<file path="src/rtl/codec_serial_intf.sv">
// CS4272 serial audio port master: MCLK/SCLK/LRCLK generation, 16-bit stereo TX/RX, CODEC reset.
// Define CODEC_I2S_MODE_EN for I2S framing (one-slot delay, LRCLK low = left); default is left-justified.

module codec_serial_intf (
  input  logic        clk,
  input  logic        rst,
  input  logic [15:0] lft_out,
  input  logic [15:0] rht_out,
  output logic [15:0] lft_in,
  output logic [15:0] rht_in,
  output logic        vld,
  output logic        MCLK,
  output logic        SCLK,
  output logic        LRCLK,
  output logic        SDin,
  input  logic        SDout,
  output logic        RSTn
);

`ifdef CODEC_I2S_MODE_EN
  localparam logic [9:0] LOAD_L   = 10'h00F;
  localparam logic [9:0] LOAD_R   = 10'h20F;
  localparam logic [9:0] RX_LATCH = 10'h108;
  localparam logic [9:0] RX_OUT   = 10'h308;
  localparam logic       LR_RST   = 1'b0;
`else
  localparam logic [9:0] LOAD_L   = 10'h3FF;
  localparam logic [9:0] LOAD_R   = 10'h1FF;
  localparam logic [9:0] RX_LATCH = 10'h0F8;
  localparam logic [9:0] RX_OUT   = 10'h2F8;
  localparam logic       LR_RST   = 1'b1;
`endif

  logic [9:0]  r_cnt;
  logic        r_lrclk;
  logic        r_rstn;
  logic [15:0] r_tx_shift;
  logic [15:0] r_rht_hold;
  logic [15:0] r_rx_shift;
  logic [15:0] r_rx_lft;
  logic [15:0] r_lft_in;
  logic [15:0] r_rht_in;
  logic        r_vld;

  logic [9:0]  w_cnt_nxt;
  logic [4:0]  w_slot;
  logic        w_rx_en;
  logic        w_lr_nxt;

  assign w_cnt_nxt = r_cnt + 10'd1;
  assign w_slot    = r_cnt[8:4];

`ifdef CODEC_I2S_MODE_EN
  assign w_rx_en  = (r_cnt[3:0] == 4'h7) && (w_slot >= 5'd1) && (w_slot <= 5'd16);
  assign w_lr_nxt = w_cnt_nxt[9];
`else
  assign w_rx_en  = (r_cnt[3:0] == 4'h7) && (w_slot < 5'd16);
  assign w_lr_nxt = ~w_cnt_nxt[9];
`endif

  // LRCLK gets its own flop, decoded from the next count, so it stays a pure register output
  always_ff @(posedge clk or posedge rst) begin
    if (rst) begin
      r_cnt   <= '0;
      r_lrclk <= LR_RST;
      r_rstn  <= 1'b0;
    end else begin
      r_cnt   <= w_cnt_nxt;
      r_lrclk <= w_lr_nxt;
      if (r_cnt == 10'h3FF)
        r_rstn <= 1'b1;
    end
  end

  always_ff @(posedge clk or posedge rst) begin
    if (rst) begin
      r_tx_shift <= '0;
      r_rht_hold <= '0;
    end else if (r_cnt == LOAD_L) begin
      r_tx_shift <= lft_out;
      r_rht_hold <= rht_out;
    end else if (r_cnt == LOAD_R) begin
      r_tx_shift <= r_rht_hold;
    end else if (r_cnt[3:0] == 4'hF) begin
      r_tx_shift <= {r_tx_shift[14:0], 1'b0};
    end
  end

  always_ff @(posedge clk or posedge rst) begin
    if (rst) begin
      r_rx_shift <= '0;
      r_rx_lft   <= '0;
      r_lft_in   <= '0;
      r_rht_in   <= '0;
      r_vld      <= 1'b0;
    end else begin
      r_vld <= 1'b0;
      if (w_rx_en)
        r_rx_shift <= {r_rx_shift[14:0], SDout};
      if (r_cnt == RX_LATCH)
        r_rx_lft <= r_rx_shift;
      if (r_cnt == RX_OUT) begin
        r_lft_in <= r_rx_lft;
        r_rht_in <= r_rx_shift;
        r_vld    <= r_rstn;
      end
    end
  end

  assign MCLK   = r_cnt[1];
  assign SCLK   = r_cnt[3];
  assign LRCLK  = r_lrclk;
  assign SDin   = r_tx_shift[15];
  assign RSTn   = r_rstn;
  assign vld    = r_vld;
  assign lft_in = r_lft_in;
  assign rht_in = r_rht_in;

endmodule

</file>
<file path="config.mk">
export PLATFORM = asap7
export DESIGN_NAME = codec_serial_intf
export DESIGN_NICKNAME = d
export VERILOG_FILES = /design/src/rtl/codec_serial_intf.sv
export SDC_FILE = /design/constraint.sdc
export NUM_CORES = 1
export LEC_CHECK = 0
export ABC_AREA = 1
export BUFFER_PORTS_ARGS = -buffer_cell BUFx2_ASAP7_75t_R
export CORE_AREA = 0.8 0.8 12.8 13
export CORNER = TC
export DETAILED_ROUTE_END_ITERATION = 8
export DIE_AREA = 0 0 13.6 13.8
export PLACE_DENSITY = 0.76
export SLEW_MARGIN = 25
export SYNTH_ARGS = -nofsm -noshare
export SYNTH_HDL_FRONTEND = slang
export SYNTH_SLANG_ARGS = --single-unit
</file>
<file path="constraint.sdc">
# times in ps, capacitances in fF
create_clock -name clk -period 618 [get_ports clk]
set_input_delay 61.8 -clock clk [delete_from_list [all_inputs] [get_ports clk]]
set_output_delay 61.8 -clock clk [all_outputs]
set_load 2 [all_outputs]
</file>
==> results.md, run 1 <==
* Synth Register Bits at 109
* Maximum number of pins on one net before global-route repair at 77
* Sequential Power Share at 0.522
* Routed wire length on M4 at 103 um
* Most instantiated flip-flop cell in the synthesis netlist: DFFASRHQNx1_ASAP7_75t_R
* CTS clock-pin slew for the worst setup and hold paths at 30 ps
* Wl on M2 at 500 um
* Placement row count at 45
* Post-synth top area cell: DFFASRHQNx1_ASAP7_75t_R
* Ranking of synthesized cells by instance count: DFFASRHQNx1_ASAP7_75t_R (109), INVx1_ASAP7_75t_R (92), OAI21x1_ASAP7_75t_R (79)
* Number of buffers added by the clock tree synthesis step at 9
* Post-placement worst setup slack at 189 ps
* Vias/cell at 6.29
* Mapped cell area at 81.1 sq um
* Final critical-path share of the clock period at 0.709
* DRC violations left at 0
* Reported leakage power at 67.1 nW
* Power per standard cell area at 2550 nW/um^2
* Switching power of the nets at 0.0769 mW
* Count of cell types in the netlist at 28
* Mapped Avg Cell Area at 0.155 sq um
* Total number of clock tree sinks at 109
* P&R area growth vs syn at 13.8%
* Total die area at 188 sq um
* Kind of critical path: flip-flop to flip-flop
* Wire per inst at 1.65 um
* Clock tree from TritonCTS: built
* Critical path startpoint category: flip-flop
* Worst path max stage delay at 83 ps
* Relative contribution of combinational cells to total power at 0.062
* Final hold violation count at 0
* Critical path's slowest cell: NOR2x2_ASAP7_75t_R
* Number of global-route vias before repair at 4768
* Top post-synthesis cells by area: DFFASRHQNx1_ASAP7_75t_R (51%), OAI21x1_ASAP7_75t_R (11%), NAND2x1_ASAP7_75t_R (5.3%)
* Final total negative setup slack at 0 ps
* Number of DRC markers in iteration 0 at 120
* Largest driver fanout on the critical path at 47
* Std-Cell Core Area at 146 sq um
* Warnings from Yosys at 1
* Final Max Slew Viols at 0
* Max_cap viols at 0
* Antenna Diode Count at 0
* Class of the most critical hold timing path: primary input to asynchronous set/reset pin
* Horizontal die dimension at 13.6 um
* Switching Share at 0.327
* Top cell type's share of synthesized area at 0.510
* Post-synth ARST share at 1.00
* R2R cell count at 6
* Root buffer selected by CTS: BUFx4_ASAP7_75t_R
* Clock power frac at 0.416
* Data arrival time of the critical path at 488 ps
* Die Height at 13.8 um
* Final setup margin at 180 ps
* Final clock skew at 5.27 ps
* Final HPWL from detailed placement at 907 um
* Post-route minimum period at 438 ps
* Highest achievable clock rate at 2280 MHz
* Worst Tran Pin Value at 218 ps
* Share of cells above drive strength 1 at 0.187
* Critical path capture point type: flip-flop
* Final core occ at 0.634
* Total via count after detailed routing at 4905
* M3 WL at 637 um
* CTS H-Tree Depth at 3
* Hold buffer count at cts at 0
* Required time of the critical path at 668 ps
* Buffers added on ports at 72
* Top cell by count, worst path: NOR2x2_ASAP7_75t_R
* Register-to-register setup slack at 180 ps
* Internal power consumption at 0.158 mW
* Cells traversed along the worst timing path: NOR2x2 -> NAND2x2 -> NOR2x2 -> AND2x4 -> NOR2x1 -> AO21x1
* GRT Total Usage at 0.0901
* Unrepaired setup endpoints after global routing: false
* Result of the run: completed
* Routability congestion estimate at 0.551
* Global-route wire length before repair at 2200 um
* CTS max path bufs at 2
* Capturing point of the worst reg2reg path: r_rht_hold[10]$_DFFE_PP0P_
* Max_slew headroom at 0.318
* Initial standard-cell utilization of the core at 0.557
* First-pass iteration count of the detailed router at 4
* Post-CTS Setup Inserts at 0
* Wire length reported by the detailed router at 1290 um
* Peak ir drop on the vdd network at 0.972 mV
* Reg-to-reg critical path startpoint: r_cnt[0]$_DFF_PP0_
* Most common cell in the synthesized netlist: DFFASRHQNx1_ASAP7_75t_R
* Register area share after synthesis at 0.510
* Final setup viols at 0
* Number of nets at the end of the flow at 722
* Synthesized instance count at 522
* Post-route ant nets at 0
* Residual overflow from global routing at 0
* Cells resized by post-CTS repair at 0
* Io pins at 73
* Insertion delay to the later sink of the worst-skew pair at 68 ps
worst max-delay path, delay by kind of cell, from the launching register on:
kind,cells,cell delay [ps]
and+or+nand+nor,5,306
AOI/OAI and AO/OA,1,20
DFF,1,80
layout make-up:
class	count	area, sq um
fill	772	53.4
sequential	109	41.3
multi-input combinational	288	32.4
timing repair buffer	76	5.66
tie	109	4.77
inverter	94	4.18
tap	90	2.62
clock buffer	11	1.06
clock inverter	3	0.292
routing by layer:
| layer | vias up | global-route usage | part of all wire |
|---|---|---|---|
| M7 | - | 0 | 0 |
| M6 | 0 | 0 | 0 |
| M5 | 0 | 0.0339 | 0.036 |
| M4 | 54 | 0.0217 | 0.080 |
| M3 | 264 | 0.172 | 0.49 |
| M2 | 2728 | 0.219 | 0.39 |
| M1 | 1859 | - | - |
cell usage in the layout (no fill, tap or decap):
master | Yosys | layout
NAND3x1_ASAP7_75t_R | 15 | 15
DFFASRHQNx1_ASAP7_75t_R | 109 | 109
NOR2x2_ASAP7_75t_R | 4 | 4
XNOR2x2_ASAP7_75t_R | 2 | 2
BUFx3_ASAP7_75t_R | 9 | 3
OA21x2_ASAP7_75t_R | 2 | 2
OR3x1_ASAP7_75t_R | 2 | 2
NAND2x2_ASAP7_75t_R | 3 | 3
INVx1_ASAP7_75t_R | 92 | 91
AND2x2_ASAP7_75t_R | 4 | 4
INVx3_ASAP7_75t_R | 1 | 2
TIEHIx1_ASAP7_75t_R | 1 | 109
AOI21x1_ASAP7_75t_R | 15 | 15
BUFx6f_ASAP7_75t_R | 6 | 1
XOR2x2_ASAP7_75t_R | 4 | 4
AO31x2_ASAP7_75t_R | 15 | 15
NOR2x1_ASAP7_75t_R | 40 | 40
INVx4_ASAP7_75t_R | 0 | 2
BUFx2_ASAP7_75t_R | 12 | 74
AND2x4_ASAP7_75t_R | 1 | 1
NAND3x2_ASAP7_75t_R | 1 | 1
OR4x1_ASAP7_75t_R | 1 | 1
INVx6_ASAP7_75t_R | 0 | 1
AO21x1_ASAP7_75t_R | 47 | 47
NAND2x1_ASAP7_75t_R | 49 | 49
OAI21x1_ASAP7_75t_R | 79 | 79
BUFx4_ASAP7_75t_R | 0 | 9
INVx2_ASAP7_75t_R | 1 | 1
AND3x1_ASAP7_75t_R | 4 | 4
logic make-up (layout without fill, tap and decap cells):
family          after synthesis  in the layout  share of synthesized area
compound gates              158            158                      0.232
other cells                   1            109                   0.000540
flops                       109            109                      0.510
buf+inv                     124            184                     0.0905
xor+xnor                      6              6                     0.0119
simple gates                124            124                      0.156
through the flow:
stage	instances	instance area (sq um)	total power, mW	hold WS, ps
floorplan	630	85.8	0.137	53.4
finish	780	92.3	0.235	8.30
CTS	780	92.3	0.237	8.15
global route	780	92.3	0.244	4.89
global placement	766	90.9	0.141	54.8
detailed placement	766	90.9	0.142	56.9
sequential cells by signal, indices dropped and copies added (netlist names):
signal	cells
r_cnt	10
lft_in	16
r_rx_lft	16
r_rht_hold	16
rht_in	16
LRCLK	1
r_rx_shift	16
RSTn	1
vld	1
r_tx_shift	16
how the worst max path moves through the flow:
| stage | startpoint | endpoint | slack [ps] | cells past startpoint |
|---|---|---|---|---|
| after floorplan | rst | LRCLK$_DFF_PP1_ | 141 | 1 |
| after global placement | r_cnt[0]$_DFF_PP0_ | r_rht_hold[10]$_DFFE_PP0P_ | 203 | 6 |
| after detailed placement | r_cnt[1]$_DFF_PP0_ | r_rht_hold[15]$_DFFE_PP0P_ | 189 | 6 |
| after CTS | r_cnt[1]$_DFF_PP0_ | r_rht_hold[15]$_DFFE_PP0P_ | 186 | 6 |
| after global routing | r_cnt[1]$_DFF_PP0_ | r_rht_hold[11]$_DFFE_PP0P_ | 161 | 6 |
| final | r_cnt[0]$_DFF_PP0_ | r_rht_hold[10]$_DFFE_PP0P_ | 180 | 6 |
power groups by stage:
stage,clock (mW),combinational (mW),sequential [mW]
after global placement,0,0.0144,0.127
final,0.0979,0.0147,0.123
after global routing,0.106,0.0158,0.123
after detailed placement,0,0.0145,0.127
after floorplan,0,0.00947,0.127
after CTS,0.100,0.0145,0.123
(Power assumes the default switching activity.)
==> inputs of run 2 (changes only) <==
Clock period 618 ps to 443 ps, I/O delays scaled along.
==> results.md, run 2 (synthesized netlist as in run 1, its figures left out) <==
* Result of the run: completed (unchanged)
* P&R area growth vs syn at 16.3% (was 13.8%)
* Die Height at 13.8 um (unchanged)
* Final total negative setup slack at 0 ps (unchanged)
* Post-route minimum period at 352 ps (was 438 ps)
* Largest driver fanout on the critical path at 65 (was 47)
* Number of DRC markers in iteration 0 at 100 (was 120)
* Top cell by count, worst path: NOR2x1_ASAP7_75t_R (was NOR2x2_ASAP7_75t_R)
* Share of cells above drive strength 1 at 0.213 (was 0.187)
* Io pins at 73 (unchanged)
* Class of the most critical hold timing path: primary input to flip-flop (was primary input to asynchronous set/reset pin)
* Post-CTS Setup Inserts at 0 (unchanged)
* Buffers added on ports at 72 (unchanged)
* Placed insts at 771 (was 766)
* Insertion delay to the later sink of the worst-skew pair at 67 ps (was 68 ps)
* Highest achievable clock rate at 2840 MHz (was 2280 MHz)
* Unrepaired setup endpoints after global routing: false (unchanged)
* Final critical-path share of the clock period at 0.794 (was 0.709)
* Clock tree from TritonCTS: built (unchanged)
* Worst Tran Pin Value at 199 ps (was 218 ps)
* Reported leakage power at 69.6 nW (was 67.1 nW)
* First-pass iteration count of the detailed router at 4 (unchanged)
* Required time of the critical path at 502 ps (was 668 ps)
* Total number of clock tree sinks at 109 (unchanged)
* Routability congestion estimate at 0.532 (was 0.551)
* Commonest cells after routing, fill and taps aside: DFFASRHQNx1_ASAP7_75t_R (109), TIEHIx1_ASAP7_75t_R (109), INVx1_ASAP7_75t_R (91), BUFx2_ASAP7_75t_R (90), OAI21x1_ASAP7_75t_R (79) (was DFFASRHQNx1_ASAP7_75t_R (109), TIEHIx1_ASAP7_75t_R (109), INVx1_ASAP7_75t_R (91), OAI21x1_ASAP7_75t_R (79), BUFx2_ASAP7_75t_R (74))
* Kind of cell adding the most delay to the critical path: simple AND/OR/NAND/NOR gates (unchanged)
* Maximum number of pins on one net before global-route repair at 66 (was 77)
* Critical path startpoint category: flip-flop (unchanged)
* Vias/cell at 6.19 (was 6.29)
* Final clock skew at 4.74 ps (was 5.27 ps)
* Cells traversed along the worst timing path: NOR2x1 -> NAND2x2 -> INVx3 -> NAND3x2 -> NOR2x1 -> BUFx6f -> NAND2x1 -> OAI21x1 (was NOR2x2 -> NAND2x2 -> NOR2x2 -> AND2x4 -> NOR2x1 -> AO21x1)
* Final hold violation count at 0 (unchanged)
* Std-Cell Core Area at 146 sq um (unchanged)
* Post-Layout Inst Area at 94.2 sq um (was 92.3 sq um)
* Max_cap viols at 0 (unchanged)
* CTS H-Tree Depth at 3 (unchanged)
* Final Max Slew Viols at 0 (unchanged)
* Final HPWL from detailed placement at 932 um (was 907 um)
* Global-route wire length before repair at 2230 um (was 2200 um)
* Post-route ant nets at 0 (unchanged)
* Max_slew headroom at 0.379 (was 0.318)
* DRC violations left at 0 (unchanged)
* Number of nets at the end of the flow at 744 (was 722)
* Root buffer selected by CTS: BUFx4_ASAP7_75t_R (unchanged)
* Peak ir drop on the vdd network at 1.61 mV (was 0.972 mV)
* Wire length reported by the detailed router at 1340 um (was 1290 um)
* GRT Total Usage at 0.0919 (was 0.0901)
* Final Non-Filler Cells at 803 (was 780)
* Wire per inst at 1.67 um (was 1.65 um)
* Kind of critical path: flip-flop to flip-flop (unchanged)
* Horizontal die dimension at 13.6 um (unchanged)
* Critical path's slowest cell: DFFASRHQNx1_ASAP7_75t_R (was NOR2x2_ASAP7_75t_R)
* Total die area at 188 sq um (unchanged)
* Residual overflow from global routing at 0 (unchanged)
* Number of buffers added by the clock tree synthesis step at 9 (unchanged)
* CTS clock-pin slew for the worst setup and hold paths at 29 ps (was 30 ps)
* Worst Hold Margin at 10.4 ps (was 8.30 ps)
* Antenna Diode Count at 0 (unchanged)
* Final setup viols at 0 (unchanged)
* Data arrival time of the critical path at 411 ps (was 488 ps)
* CTS max path bufs at 2 (unchanged)
* Power per standard cell area at 3650 nW/um^2 (was 2550 nW/um^2)
* Initial standard-cell utilization of the core at 0.557 (unchanged)
* Placed cell areas at 91.4 sq um (was 90.9 sq um)
* Buffering stage count on the worst path with inverters included at 2 (was 0)
* Total via count after detailed routing at 4970 (was 4905)
* Worst path max stage delay at 75 ps (was 83 ps)
* Post-layout power at 0.344 mW (was 0.235 mW)
* Placement row count at 45 (unchanged)
* Critical path capture point type: flip-flop (unchanged)
* Number of global-route vias before repair at 4819 (was 4768)
run 2: path summary, 6_finish.rpt:
kind | start | slack, ps | to | cells past startpoint
setup / recovery | r_cnt[6]$_DFF_PP0_ | 91 | lft_in[14]$_DFFE_PP0P_ | 8
hold / removal | rht_out[1] | 10 | r_rht_hold[1]$_DFFE_PP0P_ | 3
setup reg to reg | r_cnt[6]$_DFF_PP0_ | 91 | lft_in[14]$_DFFE_PP0P_ | 8
hold reg to reg | lft_in[1]$_DFFE_PP0P_ | 55 | lft_in[1]$_DFFE_PP0P_ | 1
max in group asynchronous | rst | 305 | r_tx_shift[3]$_DFFE_PP0P_ | 3
min in group asynchronous | rst | 13 | lft_in[15]$_DFFE_PP0P_ | 2
run 2: report_power, final:
part           switching (mW)  internal (mW)
sequential           0.000363          0.171
combinational          0.0163        0.00713
clock                  0.0922         0.0575
total                   0.109          0.235
run 2: cell type report:
cell class | instances | area [sq um]
Inverter | 94 | 4.18
Timing Repair Buffer | 98 | 7.39
Multi-Input combinational cell | 288 | 32.4
Sequential cell | 109 | 41.3
Fill cell | 761 | 51.4
Clock inverter | 3 | 0.248
Tie cell | 109 | 4.77
Clock buffer | 12 | 1.34
Tap cell | 90 | 2.62
run 2: per-layer routing:
| layer | wire length [um] | share of wire | GRT usage |
|---|---|---|---|
| M2 | 516 | 0.38 | 0.224 |
| M3 | 682 | 0.51 | 0.180 |
| M4 | 97 | 0.072 | 0.0195 |
| M5 | 43 | 0.032 | 0.0299 |
| M6 | 0 | 0 | 0 |
| M7 | 0 | 0 | 0 |
run 2: metrics by stage:
step | setup slack, ps | utilization
6_report | 91.1 | 0.647
5_1_grt | 93.2 | 0.647
4_1_cts | 115 | 0.647
3_5_place_dp | 119 | 0.628
3_3_place_gp | 126 | 0.628
2_1_floorplan | 168 | -
run 2: worst reg2reg max path: cells and delay by family, from the launching register on:
kind            cells  stage delay [ps]
simple gates        5              172
buf+inv             2               82
flops               1               75
compound gates      1               16
run 2: what timing repair did:
| item | CTS | global route |
|---|---|---|
| hold endpoints to repair | 17 | 0 |
| hold buffers | 17 | 0 |
| gates resized for setup | 0 | 0 |
==> inputs of run 3 (changes only) <==
Settings changed: ABC_AREA 1 to 0, CORE_AREA 0.8 0.8 12.8 13 to 0.8 0.8 12.7 12.9, DIE_AREA 0 0 13.6 13.8 to 0 0 13.5 13.7, PLACE_DENSITY 0.76 to 0.75.
Clock period 443 ps to 313 ps, I/O delays scaled along.
==> results.md, run 3 <==
* Kind of critical path: flip-flop to flip-flop (unchanged)
* Antenna Diode Count at 0 (unchanged)
* Post-route ant nets at 0 (unchanged)
* Max_slew headroom at 0.580 (was 0.379)
* Warnings from Yosys at 1 (unchanged)
* Routed wire length on M4 at 143 um (was 97 um)
* Final critical-path share of the clock period at 0.971 (was 0.794)
* Wire per inst at 1.77 um (was 1.67 um)
* M3 WL at 655 um (was 682 um)
* Count of cell types in the netlist at 23 (was 28)
* Initial standard-cell utilization of the core at 0.522 (was 0.557)
* First-pass iteration count of the detailed router at 4 (unchanged)
* Wire length reported by the detailed router at 1350 um (was 1340 um)
* Cells traversed along the worst timing path: OR4x1 -> OR5x1 -> BUFx6f -> OA21x2 -> AOI21x1 (was NOR2x1 -> NAND2x2 -> INVx3 -> NAND3x2 -> NOR2x1 -> BUFx6f -> NAND2x1 -> OAI21x1)
* Number of buffers added by the clock tree synthesis step at 9 (unchanged)
* Crit. path cell count at 5 (was 8)
* Start point of the critical path: r_cnt[5]$_DFF_PP0_ (was r_cnt[6]$_DFF_PP0_)
* Worst path max stage delay at 74 ps (was 75 ps)
* Total via count after detailed routing at 4987 (was 4970)
* Die Height at 13.7 um (was 13.8 um)
* Final Non-Filler Cells at 766 (was 803)
* Capturing point of the worst reg2reg path: rht_in[12]$_DFFE_PP0P_ (was lft_in[14]$_DFFE_PP0P_)
* Top cell type's share of synthesized area at 0.561 (was 0.510)
* Class of the most critical hold timing path: primary input to asynchronous set/reset pin (was primary input to flip-flop)
* Total number of clock tree sinks at 109 (unchanged)
* Reg-to-reg critical path startpoint: r_cnt[5]$_DFF_PP0_ (was r_cnt[6]$_DFF_PP0_)
* Number of DRC markers in iteration 0 at 133 (was 100)
* Total die area at 185 sq um (was 188 sq um)
* Most common cell in the synthesized netlist: DFFASRHQNx1_ASAP7_75t_R (unchanged)
* Worst Tran Pin Value at 134 ps (was 199 ps)
* Final HPWL from detailed placement at 914 um (was 932 um)
* Top Layer Used: M5
* Share of cells above drive strength 1 at 0.376 (was 0.213)
* Final total negative setup slack at 0 ps (unchanged)
* Unrepaired setup endpoints after global routing: false (unchanged)
* Final hold violation count at 0 (unchanged)
* Residual overflow from global routing at 0 (unchanged)
* Mapped cell area at 73.7 sq um (was 81.1 sq um)
* R2R cell count at 5 (was 8)
* Post-route minimum period at 304 ps (was 352 ps)
* Maximum number of pins on one net before global-route repair at 50 (was 66)
* Final Max Slew Viols at 0 (unchanged)
* Global-route wire length before repair at 2240 um (was 2230 um)
* Critical path's slowest cell: DFFASRHQNx1_ASAP7_75t_R (unchanged)
* Commonest cells after routing, fill and taps aside: DFFASRHQNx1_ASAP7_75t_R (109), TIEHIx1_ASAP7_75t_R (109), BUFx2_ASAP7_75t_R (108), OA21x2_ASAP7_75t_R (69), AOI21x1_ASAP7_75t_R (63) (was DFFASRHQNx1_ASAP7_75t_R (109), TIEHIx1_ASAP7_75t_R (109), INVx1_ASAP7_75t_R (91), BUFx2_ASAP7_75t_R (90), OAI21x1_ASAP7_75t_R (79))
* Register area share after synthesis at 0.561 (was 0.510)
* Number of nets at the end of the flow at 708 (was 744)
* Final clock skew at 4.54 ps (was 4.74 ps)
* Post-synth top area cell: DFFASRHQNx1_ASAP7_75t_R (unchanged)
* Ranking of synthesized cells by instance count: DFFASRHQNx1_ASAP7_75t_R (109), OA21x2_ASAP7_75t_R (69), AOI21x1_ASAP7_75t_R (63) (was DFFASRHQNx1_ASAP7_75t_R (109), INVx1_ASAP7_75t_R (92), OAI21x1_ASAP7_75t_R (79))
* Final setup viols at 0 (unchanged)
* Mapped Avg Cell Area at 0.162 sq um (was 0.155 sq um)
* CTS clock-pin slew for the worst setup and hold paths at 31 ps (was 29 ps)
* Peak ir drop on the vdd network at 1.95 mV (was 1.61 mV)
* Io pins at 73 (unchanged)
* DRC violations left at 0 (unchanged)
* Root buffer selected by CTS: BUFx4_ASAP7_75t_R (unchanged)
* Kind of cell adding the most delay to the critical path: simple AND/OR/NAND/NOR gates (unchanged)
* Most instantiated flip-flop cell in the synthesis netlist: DFFASRHQNx1_ASAP7_75t_R (unchanged)
* Cells resized by post-CTS repair at 0 (unchanged)
* Max_cap viols at 0 (unchanged)
* Reported leakage power at 73.8 nW (was 69.6 nW)
* Vias/cell at 6.51 (was 6.19)
* CTS H-Tree Depth at 3 (unchanged)
* Highest achievable clock rate at 3290 MHz (was 2840 MHz)
* Filler Cells Inserted at 728 (was 761)
* Register-to-register setup slack at 9 ps (was 91 ps)
* Synth Register Bits at 109 (unchanged)
* Clock tree from TritonCTS: built (unchanged)
* Placement row count at 44 (was 45)
* CTS max path bufs at 2 (unchanged)
* Synthesized instance count at 455 (was 522)
* Std-Cell Core Area at 141 sq um (was 146 sq um)
* Data arrival time of the critical path at 352 ps (was 411 ps)
* Post-synth ARST share at 1.00 (unchanged)
* GRT Total Usage at 0.0931 (was 0.0919)
* Routability congestion estimate at 0.549 (was 0.532)
* P&R area growth vs syn at 23.4% (was 16.3%)
* Critical path startpoint category: flip-flop (unchanged)
* Number of global-route vias before repair at 4707 (was 4819)
* Buffering stage count on the worst path with inverters included at 1 (was 2)
* Critical path capture point type: flip-flop (unchanged)
* Placed insts at 714 (was 771)
* Insertion delay to the later sink of the worst-skew pair at 66 ps (was 67 ps)
* Horizontal die dimension at 13.5 um (was 13.6 um)
* Buffers added on ports at 72 (unchanged)
* Required time of the critical path at 361 ps (was 502 ps)
* Largest driver fanout on the critical path at 49 (was 65)
* Wl on M2 at 510 um (was 516 um)
* Power per standard cell area at 6020 nW/um^2 (was 3650 nW/um^2)
* Capturing element of the worst setup path: rht_in[12]$_DFFE_PP0P_ (was lft_in[14]$_DFFE_PP0P_)
* Result of the run: completed (unchanged)
* Top post-synthesis cells by area: DFFASRHQNx1_ASAP7_75t_R (56%), AOI21x1_ASAP7_75t_R (10%), OA21x2_ASAP7_75t_R (9.6%) (was DFFASRHQNx1_ASAP7_75t_R (51%), OAI21x1_ASAP7_75t_R (11%), NAND2x1_ASAP7_75t_R (5.3%))
==> run 3: changes by cell type in the layout (fill, tap and decap cells not counted), sizes merged, moves of 4 or more <==
| cell | previous run | this run |
|---|---|---|
| NOR2 | 44 | 19 |
| OA21 | 2 | 69 |
| AND3 | 4 | 0 |
| BUF | 110 | 145 |
| AND2 | 5 | 31 |
| OAI22 | 0 | 15 |
| AO31 | 15 | 0 |
| AO21 | 47 | 29 |
| NAND3 | 16 | 0 |
| AOI21 | 15 | 63 |
| OAI21 | 79 | 1 |
| INV | 97 | 45 |
| NAND2 | 52 | 24 |
==> run 3: final cells by class <==
| class | instances | area [sq um] | area share |
|---|---|---|---|
| clock buffers | 16 | 2.29 | 0.0252 |
| inverters | 45 | 2.01 | 0.0221 |
| multi-input cells | 270 | 28.0 | 0.308 |
| flip-flops and latches | 109 | 41.3 | 0.454 |
| well taps | 88 | 2.57 | 0.0282 |
| tie cells | 109 | 4.77 | 0.0524 |
| repair buffers | 129 | 9.94 | 0.109 |
==> run 3: power by group <==
group          leakage (nW)  internal (mW)  switching (mW)
clock                  3.09          0.140           0.128
combinational          54.2         0.0127          0.0224
sequential             16.5          0.243         0.00103
==> run 3: logic make-up after synthesis <==
group                     after synthesis  share of synthesized area
DFF                                   109                      0.561
other                                   1                   0.000594
buffers and inverters                  75                     0.0580
AOI/OAI and AO/OA                     178                      0.263
and+or+nand+nor                        86                      0.105
xor gates and xnor gates                6                     0.0131
==> run 3: worst min-delay path, delay by kind of cell <==
family / cells / cell delay [ps]
buffers and inverters: 3 / 78
==> run 3: layer usage <==
metal | GRT usage | up-vias
M4 | 0.0251 | 51
M1 | - | 1830
M3 | 0.172 | 312
M5 | 0.0323 | 0
M6 | 0 | 0
M7 | 0 | -
M2 | 0.233 | 2794
==> run 3: worst min path at each step <==
stage,startpoint,end,slack [ps],cells after the start
floorplan,rht_out[0],r_rht_hold[0]$_DFFE_PP0P_,42,1
global placement,r_tx_shift[1]$_DFFE_PP0P_,r_tx_shift[1]$_DFFE_PP0P_,56,1
detailed placement,r_tx_shift[10]$_DFFE_PP0P_,r_tx_shift[10]$_DFFE_PP0P_,56,1
CTS,rht_out[3],r_rht_hold[3]$_DFFE_PP0P_,0.09,3
global route,rst,lft_in[7]$_DFFE_PP0P_,2,3
finish,rst,lft_in[7]$_DFFE_PP0P_,2,3
==> run 3: stage by stage <==
stage           util  hold WS [ps]  total power, mW  setup WS [ps]  instance area [sq um]
4_1_cts        0.643        0.0877            0.548           13.3                   90.8
2_1_floorplan      -          42.0            0.269           15.6                   78.4
5_1_grt        0.644          1.65            0.562           4.42                   90.9
3_3_place_gp   0.609          55.7            0.279           18.5                   86.0
6_report       0.644          2.50            0.547           8.98                   90.9
3_5_place_dp   0.609          56.3            0.280           12.2                   86.0
==> run 3: repair_timing <==
item,CTS,global route
setup buffers,0,0
hold buffers,34,2
hold endpoints to repair,56,2
endpoints found under the setup margin,0,0
